--- config.mk ---
export PLATFORM = asap7
export DESIGN_NAME = demux_dispatch_ctrl
export DESIGN_NICKNAME = d
export VERILOG_FILES = /design/src/rtl/demux_dispatch_ctrl_pkg.sv /design/src/rtl/dispatch_timer.sv /design/src/rtl/demux_dispatch_ctrl.sv
export SDC_FILE = /design/constraint.sdc
export NUM_CORES = 1
export LEC_CHECK = 0
export BUFFER_PORTS_ARGS = -buffer_cell BUFx2_ASAP7_75t_R
export CELL_PAD_IN_SITES_DETAIL_PLACEMENT = 2
export CELL_PAD_IN_SITES_GLOBAL_PLACEMENT = 2
export CORE_MARGIN = 0.5
export CORE_UTILIZATION = 34
export CORNER = TC
export DETAILED_ROUTE_END_ITERATION = 16
export GPL_ROUTABILITY_DRIVEN = 0
export PLACE_DENSITY = 0.81
export REMOVE_ABC_BUFFERS = 1
export SLEW_MARGIN = 25
export SYNTH_ARGS = -nofsm -noshare
export SYNTH_HDL_FRONTEND = slang
export SYNTH_SLANG_ARGS = --single-unit
--- constraint.sdc ---
# times in ps, capacitances in fF
create_clock -name clk -period 360 [get_ports clk]
set_input_delay 108 -clock clk [delete_from_list [all_inputs] [get_ports clk]]
set_output_delay 108 -clock clk [all_outputs]
set_load 2 [all_outputs]
--- src/rtl/demux_dispatch_ctrl_pkg.sv ---
// Shared types and constants for the demux dispatch controller.
package demux_dispatch_ctrl_pkg;

    typedef enum logic {
        IDLE = 1'b0,
        BUSY = 1'b1
    } state_e;

    localparam int unsigned NUM_CH = 4;
    localparam int unsigned CH_W   = $clog2(NUM_CH);
    localparam int unsigned CNT_W  = 16;
    localparam int unsigned TMR_W  = 8;

    // Control half of the holding register; payload width is a top-level parameter.
    typedef struct packed {
        logic [CH_W-1:0] dest;
        logic            rr;
    } hold_ctl_t;

    function automatic logic [NUM_CH-1:0] ch_onehot(input logic [CH_W-1:0] ch);
        return NUM_CH'(1) << ch;
    endfunction

endpackage

--- src/rtl/dispatch_timer.sv ---
// Stall counter: counts enabled cycles and signals expiry on reaching TIMEOUT, then restarts.
module dispatch_timer
    import demux_dispatch_ctrl_pkg::*;
#(
    parameter int unsigned TIMEOUT = 15
) (
    input  logic clk,
    input  logic rst,
    input  logic clr_i,
    input  logic en_i,
    output logic expire_o
);

    logic [TMR_W-1:0] cnt_q;
    logic [TMR_W-1:0] cnt_d;

    // Expiry is flagged on the cycle whose increment would reach TIMEOUT.
    assign expire_o = en_i && (cnt_q == TMR_W'(TIMEOUT - 1));

    always_comb begin
        cnt_d = cnt_q;
        if (clr_i || expire_o) begin
            cnt_d = '0;
        end else if (en_i) begin
            cnt_d = cnt_q + TMR_W'(1);
        end
    end

    always_ff @(posedge clk) begin
        if (rst) begin
            cnt_q <= '0;
        end else begin
            cnt_q <= cnt_d;
        end
    end

endmodule

--- src/rtl/demux_dispatch_ctrl.sv ---
// One-beat demux: routes each accepted beat to an addressed or round-robin channel,
// re-targeting (round-robin) or dropping (addressed) beats that stall for TIMEOUT cycles.
module demux_dispatch_ctrl
    import demux_dispatch_ctrl_pkg::*;
#(
    parameter int unsigned DATA_W  = 8,
    parameter int unsigned TIMEOUT = 15
) (
    input  logic              clk,
    input  logic              rst,
    input  logic              in_valid,
    output logic              in_ready,
    input  logic [DATA_W-1:0] in_data,
    input  logic [CH_W-1:0]   in_dest,
    input  logic              mode,
    output logic [NUM_CH-1:0] out_valid,
    input  logic [NUM_CH-1:0] out_ready,
    output logic [DATA_W-1:0] out_data,
    output logic [CH_W-1:0]   select_line,
    output logic              drop,
    output logic [CNT_W-1:0]  deliver_cnt
);

    state_e            state_q;
    state_e            state_d;
    logic [DATA_W-1:0] data_q;
    hold_ctl_t         ctl_q;
    logic [CH_W-1:0]   rr_ptr_q;
    logic [CH_W-1:0]   rr_ptr_d;
    logic [CNT_W-1:0]  cnt_q;
    logic              busy;
    logic              deliver;
    logic              expire;
    logic              accept;
    logic              rr_adv;

    assign busy    = (state_q == BUSY);
    assign deliver = busy && out_ready[ctl_q.dest];
    assign accept  = in_valid && in_ready;
    assign rr_adv  = busy && expire && ctl_q.rr;

    // A beat accepted in the same cycle as a round-robin delivery sees the advanced pointer.
    assign rr_ptr_d = (deliver && ctl_q.rr) ? ctl_q.dest + CH_W'(1) : rr_ptr_q;

    dispatch_timer #(
        .TIMEOUT (TIMEOUT)
    ) u_timer (
        .clk      (clk),
        .rst      (rst),
        .clr_i    (accept),
        .en_i     (busy && !deliver),
        .expire_o (expire)
    );

    always_ff @(posedge clk) begin
        if (rst) begin
            state_q <= IDLE;
        end else begin
            state_q <= state_d;
        end
    end

    always_comb begin
        state_d = state_q;
        case (state_q)
            IDLE: if (accept) state_d = BUSY;
            BUSY: if (deliver || drop) state_d = accept ? BUSY : IDLE;
            default: state_d = IDLE;
        endcase
    end

    // Handshake outputs; expire already excludes delivery cycles, so delivery wins.
    always_comb begin
        drop      = 1'b0;
        in_ready  = 1'b1;
        out_valid = '0;
        if (busy) begin
            drop      = expire && !ctl_q.rr && !rst;
            in_ready  = deliver || drop;
            out_valid = ch_onehot(ctl_q.dest);
        end
    end

    always_ff @(posedge clk) begin
        if (rst) begin
            data_q   <= '0;
            ctl_q    <= '0;
            rr_ptr_q <= '0;
            cnt_q    <= '0;
        end else begin
            if (accept) begin
                data_q     <= in_data;
                ctl_q.rr   <= mode;
                ctl_q.dest <= mode ? rr_ptr_d : in_dest;
            end else if (rr_adv) begin
                ctl_q.dest <= ctl_q.dest + CH_W'(1);
            end
            if (deliver) begin
                cnt_q <= cnt_q + CNT_W'(1);
            end
            rr_ptr_q <= rr_ptr_d;
        end
    end

    assign out_data    = data_q;
    assign select_line = ctl_q.dest;
    assign deliver_cnt = cnt_q;

endmodule

==> results of run 1 <==
-- synth_stat cells, drive strengths merged --
cell	count	area [sq um]
OR2	6	0.525
AOI21	2	0.233
AND2	11	0.962
XOR2	4	0.642
OR5	3	0.350
AND3	20	1.78
INV	37	1.62
OR3	13	1.14
OA21	3	0.306
DFFHQN	38	11.1
AOI22	1	0.146
NOR3	1	0.160
AO21	1	0.0875
OA211	13	1.52
OAI21	11	1.28
XNOR2	6	0.977
AOI211	2	0.350
NOR2	5	0.437
AO32	1	0.117
BUF	12	0.875
AO221	1	0.146
OR4	10	1.05
OA22	1	0.146
NAND2	21	1.84
-- logic make-up after synthesis --
group	synth area share, %
and+or+nand+nor	29.7
buffers and inverters	8.98
DFF	39.9
AOI/OAI and AO/OA	15.6
xor gates and xnor gates	5.83
-- routing by layer --
| metal | up-vias | part of all wire [%] |
|---|---|---|
| M1 | 872 | - |
| M3 | 88 | 52 |
| M4 | 27 | 5.9 |
| M5 | 0 | 2.9 |
| M7 | - | 0 |
| M2 | 1174 | 39 |
| M6 | 0 | 0 |
-- where the power goes --
group / internal (mW) / leakage, nW / switching [mW]
sequential: 0.129 / 8.52 / 0.00467
combinational: 0.0208 / 25.3 / 0.0199
clock: 0.0374 / 0.955 / 0.0415
total: 0.187 / 34.7 / 0.0661
-- tightest hold or removal path, stage by stage, from the launching register on --
cell	delay, ps
DFFHQNx1	53
INVx1	13
OAI21x1	9
AOI21x1	9
-- metrics by stage --
step	total power, mW	worst slack (ps)	utilization (%)	area [sq um]
3_3_place_gp	0.177	-7.10	41.9	33.5
4_1_cts	0.255	-23.0	44.4	35.5
2_1_floorplan	0.163	-3.58	-	26.9
6_report	0.254	-25.5	44.6	35.6
5_1_grt	0.261	-35.3	44.6	35.6
3_5_place_dp	0.178	-7.52	41.9	33.5
-- layout by cell type, fill, tap and decap left out, drive strengths merged --
master / count
NOR3: 1
NAND2: 21
AND3: 20
OR4: 10
OAI21: 11
OR5: 3
AO21: 1
OA211: 13
OA21: 3
OR3: 13
AO32: 1
AND2: 11
XNOR2: 6
AOI21: 2
DFFHQN: 38
AOI22: 1
NOR2: 5
OA22: 1
BUF: 80
XOR2: 4
INV: 37
OR2: 6
AO221: 1
AOI211: 2
-- state kept, by name, summed over array words and instances (netlist names) --
register / cells
rr_ptr_q: 2
select_line: 2
out_data: 8
busy: 1
u_timer.cnt_q: 8
deliver_cnt: 16
ctl_q: 1
-- final cells by class --
cell class	count	area [sq um]
Clock buffer	7	0.773
Fill cell	543	44.3
Sequential cell	38	11.1
Multi-Input combinational cell	136	14.2
Inverter	37	1.62
Tap cell	66	1.92
Timing Repair Buffer	73	5.93
-- worst min path at each step --
stage / startpoint / end / slack, ps / depth (start not counted)
final: deliver_cnt[15] / deliver_cnt[15] / 65 / 3
after global routing: deliver_cnt[15] / deliver_cnt[15] / 69 / 3
after CTS: deliver_cnt[15] / deliver_cnt[15] / 66 / 3
after detailed placement: deliver_cnt[15] / deliver_cnt[15] / 67 / 3
after global placement: deliver_cnt[15] / deliver_cnt[15] / 65 / 3
after floorplan: u_timer.cnt_q[6] / u_timer.cnt_q[6] / 68 / 2
-- repair_timing --
item,4_1_cts,5_1_grt
hold endpoints to repair,0,0
pin swaps,5,2
setup buffers,11,1
setup endpoints to repair,2,2
gates resized for setup,7,1
==> flow_summary.yaml, run 1 <==
setup_path:
  end_point_of_the_critical_path: "drop"
  setup.worst_path.start_class: "flop"
  crit_path_start: "select_line[1]"
  worstPathCellList: "BUFx6f -> OA21x2 -> AOI22x1 -> NOR2x1 -> AND3x1 -> BUFx3"
  worst-endpoint-arrival_ps: 278
  cp_slowest_stage_delay_ps: 83
  crit_path_top_delay_cell: "DFFHQNx2"
  r2r_end: "deliver_cnt[8]"
  r2r-start: "select_line[1]"
  worst_path_top_cell_family_by_delay: "flip-flops"
  regToRegSetupSlack_ps: 24
  timing.reg2reg.worst_path_depth: 8
  setup.worst_path.class: "flop to output port"
  path_buf_inv: 2
  worst_setup_path_end_kind: "output port"
  cp_data_required_time_ps: 252
  worstPathMaxFanout: 5
  cp.depth: 6
drt:
  route.m4.wl_um: 35
  detail_route.iter0.violations: 29
  routed_wire_length_per_instance_um: 1.66
  remaining_drc_errors: 0
  wirelength_m2_um: 231
  drt_pre_antenna_iters: 2
  drt.antenna.violating_nets: 0
  detail_route.wirelength_um: 594
  wl_m3_um: 310
  vias_per_cell: 6.05
  dr_total_vias: 2161
clock_network:
  ctsRootBufferMaster: "BUFx2"
  clkLatencyLatePin_ps: 53
  cts-buffers-inserted: 5
  worst_setup_hold_path_clk_slew_ps: 37
  cts_sinks: 38
  tritoncts: "built"
  cts-hold-fix-buffers: 0
  cts_buffer_depth: 2
  htreeDepth: 2
floorplanning:
  io_pins: 50
  placeableCoreArea_sq_um: 79.9
  initial_core_util_pct: 34.8
  floorplan.rows: 33
  die_width_um: 10.0
  design.die.area_sq_um: 101
  die_h_um: 10.0
placed_design:
  port_buffers: 49
  numPlacedInstances: 338
  detailed_place_hpwl_um: 438
synth:
  synth.lib_cells_used.distinct: 27
  synth_seq_area_share_pct: 39.9
  mappedNetlistArea_sq_um: 27.8
  syn_area_per_cell_sq_um: 0.124
  synth-seq-cells: 38
  yosysWarnings: 1
  synth_cells: 223
status:
  status: "finished, violations left"
  violations: "negative setup slack"
sta:
  worst_pin_slew_ps: 86.7
  rsz0062_at_grt: "true"
  final_clock_period_utilization_by_the_worst_path_pct: 107
  timing.setup.tns_ps: -43.4
  holdWs_ps: 64.7
  worst_slack_ps: -25.5
  clock.fmax_mhz: 2590
  final-hold-violation-count: 0
  drv_slew: 0
  timing.final.crit_period_ps: 386
  finalSetupViolations: 2
  timing.max_slew.rel_slack_pct: 72.9
  worst_clock_skew_ps: 3.91
global_route:
  top_usage_layer: "M3"
  grt_start_max_net_pins: 28
  grt_pass1_wl_um: 972
  overflow: 0
  first_global_vias: 2226
  grt_use_total_pct: 7.58
  grt_util_m3_pct: 16.6
  grt_m4_usage_pct: 2.86
  m2_track_usage_gr_pct: 15.2
finish:
  nets: 309
  area.growth.synth_to_final_pct: 28.3
  post_layout_nonfiller_instances: 357
  antenna_cells: 0
  final_layout_size_suffix_gt1_share_pct: 44.7
power:
  cellLeakagePower_nw: 34.7
  powerDensity_nw_per_um2: 7120
  peakVddDrop_mv: 1.47
hold_path:
  hp-class: "flop to flop"
flow_run:
  maxCapViolCount: 0
No activity file was read; power rests on OpenSTA's default activity.
==> inputs of run 2 (changes only) <==
--- a/config.mk
+++ b/config.mk
@@ -8,2 +8,3 @@
 export BUFFER_PORTS_ARGS = -buffer_cell BUFx2_ASAP7_75t_R
+export CAP_MARGIN = 20
 export CELL_PAD_IN_SITES_DETAIL_PLACEMENT = 2
==> constraint.sdc (replaced) <==
# times in ps, capacitances in fF
create_clock -name clk -period 360 [get_ports clk]
set_input_delay 72 -clock clk [delete_from_list [all_inputs] [get_ports clk]]
set_output_delay 72 -clock clk [all_outputs]
set_load 2 [all_outputs]
==> run 2 against run 1 <==
Compared with the run above:
- the flow now finishes without violations
- combinational power fell by 4%
- flip-flop and latch count unchanged
- first-iteration DRC count up 21%
- sequential share of layout area increased by 0.93 points
- critical path depth unchanged
- critical path type unchanged
- largest cell class unchanged
- highest routed layer unchanged
==> flow_summary.yaml, run 2 (synthesized netlist as in run 1, its figures left out) <==
placed_design:
  port_buffers: 49
  detailed_place_hpwl_um: 427
  worst_slack_at_placement_ps: 22.3
  numPlacedInstances: 333
drt:
  drt.antenna.violating_nets: 0
  detail_route.wirelength_um: 563
  routed_wire_length_per_instance_um: 1.61
  detail_route.iter0.violations: 35
  drt_pre_antenna_iters: 3
  dr_total_vias: 2064
  remaining_drc_errors: 0
  vias_per_cell: 5.91
sta:
  final_clock_period_utilization_by_the_worst_path_pct: 98.4
  holdWs_ps: 37.2
  rsz0062_at_grt: "true"
  clock.fmax_mhz: 2820
  finalSetupViolations: 0
  timing.max_slew.rel_slack_pct: 74.2
  timing.setup.tns_ps: 0
  timing.final.crit_period_ps: 354
  worst_clock_skew_ps: 4.88
  drv_slew: 0
  final-hold-violation-count: 0
  worst_pin_slew_ps: 82.5
  worst_slack_ps: 5.60
global_route:
  first_global_vias: 2141
  overflow: 0
  grt_start_max_net_pins: 28
  grt_use_total_pct: 7.27
  grt_pass1_wl_um: 936
clock_network:
  ctsRootBufferMaster: "BUFx2"
  clkLatencyLatePin_ps: 54
  cts_buffer_depth: 2
  tritoncts: "built"
  worst_setup_hold_path_clk_slew_ps: 36
  htreeDepth: 2
  cts_sinks: 38
  cts-buffers-inserted: 5
  cts-hold-fix-buffers: 0
setup_path:
  worst-endpoint-arrival_ps: 282
  crit_path_frequent_cell: "BUFx3"
  worst_setup_path_end_kind: "output port"
  crit_path_top_delay_cell: "DFFHQNx2"
  setup.worst_path.class: "flop to output port"
  cp_slowest_stage_delay_ps: 84
  cp_data_required_time_ps: 288
  worstPathMaxFanout: 7
  worstPathCellList: "BUFx3 -> OA21x2 -> AOI22x1 -> NOR2x1 -> AND3x1 -> BUFx3"
  setup.worst_path.start_class: "flop"
power:
  powerDensity_nw_per_um2: 7070
  peakVddDrop_mv: 1.48
  cellLeakagePower_nw: 32.3
finish:
  nets: 300
  largest_register_ff_count: 16
  mostFrequentLayoutCell: "BUFx2"
  final_layout_size_suffix_gt1_share_pct: 43.1
  post_layout_nonfiller_instances: 349
  antenna_cells: 0
  layout.cells.most_common_list: "53 x BUFx2, 37 x INVx1, 36 x DFFHQNx1"
  area.growth.synth_to_final_pct: 24.5
floorplanning:
  die_width_um: 10.0
  initial_core_util_pct: 34.8
  die_h_um: 10.0
  placeableCoreArea_sq_um: 79.9
  floorplan.rows: 33
  io_pins: 50
  design.die.area_sq_um: 101
flow_run:
  maxCapViolCount: 0
status:
  status: "complete, no violations"
hold_path:
  hp-class: "input pin to flop"
==> run 2: cell count changes in the layout (fill, tap and decap cells not counted), sizes merged <==
cell and delta:
BUF -8
==> run 2: worst paths after layout <==
path	slack, ps	cells past startpoint	start	endpoint
worst max-delay path	6	6	select_line[1]	drop
worst min-delay path	37	2	rst	deliver_cnt[15]
worst max register to register	18	7	select_line[1]	deliver_cnt[14]
worst min register to register	67	3	deliver_cnt[15]	deliver_cnt[15]
==> run 2: final cells by class <==
class	count	area [sq um]
Tap cell	66	1.92
Sequential cell	38	11.1
Clock buffer	8	0.714
Multi-Input combinational cell	136	14.2
Fill cell	519	45.3
Timing Repair Buffer	64	4.96
Inverter	37	1.62
==> run 2: through the flow <==
step | area [sq um] | utilization (%) | power [mW]
floorplan | 26.9 | - | 0.163
global placement | 33.0 | 41.3 | 0.176
detailed placement | 33.0 | 41.3 | 0.177
CTS | 34.2 | 42.8 | 0.245
global route | 34.6 | 43.3 | 0.252
finish | 34.6 | 43.3 | 0.244
==> run 2: what timing repair did <==
item / in CTS / in global routing
setup endpoints to repair: 2 / 2
gates resized for setup: 1 / 4
setup buffers: 5 / 3
pin swaps: 2 / 1
gates cloned: 0 / 0
==> run 2: power breakdown <==
part	switching (mW)	total, mW	internal, mW
Clock	0.0422	0.0714	0.0292
Sequential	0.00445	0.134	0.129
Combinational	0.0195	0.0392	0.0196
==> run 2: worst max-delay path, delay by kind of cell (launching register included) <==
| kind | cells | cell delay (ps) |
|---|---|---|
| flops | 1 | 84 |
| compound gates | 2 | 52 |
| buf+inv | 2 | 49 |
| simple gates | 2 | 42 |
==> run 2: metal layers <==
metal,vias up,track usage (%),wire (um)
M7,-,0,0
M4,28,2.37,32
M1,855,-,-
M2,1102,15.4,232
M3,79,15.2,281
M6,0,0,0
M5,0,2.12,16
==> inputs of run 3 (changes only) <==
REMOVE_ABC_BUFFERS = unset   (was 1)
==> run 3 against run 2 <==
Compared with the run above:
- total power increased by 1.1%
- combinational power decreased by 2%
- first-iteration DRC count decreased by 83%
- maximum frequency increased by 1.4%
- count of clock-buffer cells in the layout unchanged
- clock power increased by 4.9%
- critical path type unchanged
- largest power group unchanged
- highest routed layer unchanged
==> flow_summary.yaml, run 3 (synthesized netlist as in run 1, its figures left out) <==
status:
  status: "complete, no violations"
placed_design:
  post_dp_cell_area_sq_um: 32.8
  numPlacedInstances: 331
  detailed_place_hpwl_um: 421
  worst_slack_at_placement_ps: 24.1
  port_buffers: 49
drt:
  drt.antenna.violating_nets: 0
  detail_route.wirelength_um: 552
  vias_per_cell: 5.95
  dr_total_vias: 2069
  detail_route.iter0.violations: 6
  routed_wire_length_per_instance_um: 1.59
  drt_pre_antenna_iters: 2
  remaining_drc_errors: 0
sta:
  timing.setup.tns_ps: 0
  worst_clock_skew_ps: 5.22
  worst_pin_slew_ps: 84.2
  final-hold-violation-count: 0
  final_clock_period_utilization_by_the_worst_path_pct: 97.1
  drv_slew: 0
  clock.fmax_mhz: 2860
  timing.final.crit_period_ps: 349
  worst_slack_ps: 10.5
  finalSetupViolations: 0
  timing.max_slew.rel_slack_pct: 73.7
clock_network:
  cts_sinks: 38
  cts_buffer_depth: 2
  cts-buffers-inserted: 5
  ctsRootBufferMaster: "BUFx2"
  clkLatencyLatePin_ps: 54
  tritoncts: "built"
  htreeDepth: 2
  worst_setup_hold_path_clk_slew_ps: 36
floorplanning:
  design.die.area_sq_um: 101
  die_width_um: 10.0
  initial_core_util_pct: 34.8
  placeableCoreArea_sq_um: 79.9
  floorplan.rows: 33
  die_h_um: 10.0
  io_pins: 50
finish:
  mostFrequentLayoutCell: "BUFx2"
  layout.core_utilization_pct: 43.1
  area.growth.synth_to_final_pct: 23.9
  largest_register_ff_count: 16
  antenna_cells: 0
  final_layout_size_suffix_gt1_share_pct: 42.6
  post_layout_nonfiller_instances: 348
  layout.cells.most_common_list: "55 x BUFx2, 37 x INVx1, 36 x DFFHQNx1"
  nets: 299
  post_route_design_area_sq_um: 34.4
flow_run:
  maxCapViolCount: 0
setup_path:
  worstPathCellList: "NAND2x1 -> OR5x1 -> NOR3x1 -> OR2x2 -> BUFx2"
  setup.worst_path.class: "flop to output port"
  cp_slowest_stage_delay_ps: 74
  worst_path_top_cell_family_by_delay: "simple AND/OR/NAND/NOR gates"
  crit_path_top_delay_cell: "DFFHQNx1"
  worst_setup_path_end_kind: "output port"
  path_buf_inv: 1
  setup.worst_path.start_class: "flop"
  cp_data_required_time_ps: 288
  worst-endpoint-arrival_ps: 277
  worstPathMaxFanout: 4
synth:
  synth.net_count: 241
power:
  powerDensity_nw_per_um2: 7180
  cellLeakagePower_nw: 32.0
  peakVddDrop_mv: 1.42
global_route:
  overflow: 0
  grt_start_max_net_pins: 28
  grt_pass1_wl_um: 890
  first_global_vias: 2070
  grt_use_total_pct: 6.96
hold_path:
  hp-class: "input pin to flop"
==> run 3: changes by cell type in the layout (fill, tap and decap cells not counted), sizes merged <==
cell and delta:
BUF -1
==> run 3: layer usage <==
layer	vias up	wire, um	global-route usage [%]
M1	854	-	-
M2	1107	217	14.2
M3	76	275	14.5
M4	32	37	2.58
M5	0	21	2.51
M6	0	0	0
M7	-	0	0
==> run 3: final cells by class <==
class	count	area, sq um
clock buffers	8	0.758
fillers	537	45.5
flip-flops and latches	38	11.1
repair buffers	63	4.80
multi-input cells	136	14.2
inverters	37	1.62
well taps	66	1.92
==> run 3: report_power, final <==
part	switching (mW)	leakage, nW	total (mW)	internal, mW
Sequential	0.00444	8.52	0.134	0.129
Combinational	0.0192	22.6	0.0383	0.0190
Clock	0.0414	0.853	0.0749	0.0335
Total	0.0651	32.0	0.247	0.182
==> run 3: timing repair <==
item	CTS	global route
hold buffers	0	0
endpoints found under the hold margin	0	0
pin swaps	1	5
endpoints found under the setup margin	2	2
setup buffers	4	5
gates resized for setup	0	2
==> run 3: path summary, 6_finish.rpt <==
check	cells past startpoint	endpoint	slack, ps	start
hold / removal	2	busy	38	rst
hold reg to reg	3	deliver_cnt[15]	66	deliver_cnt[15]
setup reg to reg	6	deliver_cnt[14]	24	deliver_cnt[0]
setup / recovery	5	in_ready	11	u_timer.cnt_q[5]
==> run 3: worst register-to-register path: stages (launching register included) <==
cell      delay (ps)
DFFHQNx1          69
OR3x1             45
OR4x1             41
OR4x2             57
OR5x1             67
OAI21x1           18
AND3x2            29
==> run 3: metrics by stage <==
| step | hold slack (ps) | power (mW) |
|---|---|---|
| after floorplan | 67.8 | 0.166 |
| after detailed placement | 67.9 | 0.176 |
| after global routing | 35.7 | 0.255 |
| after global placement | 67.3 | 0.175 |
| after CTS | 36.8 | 0.248 |
| final | 38.1 | 0.247 |
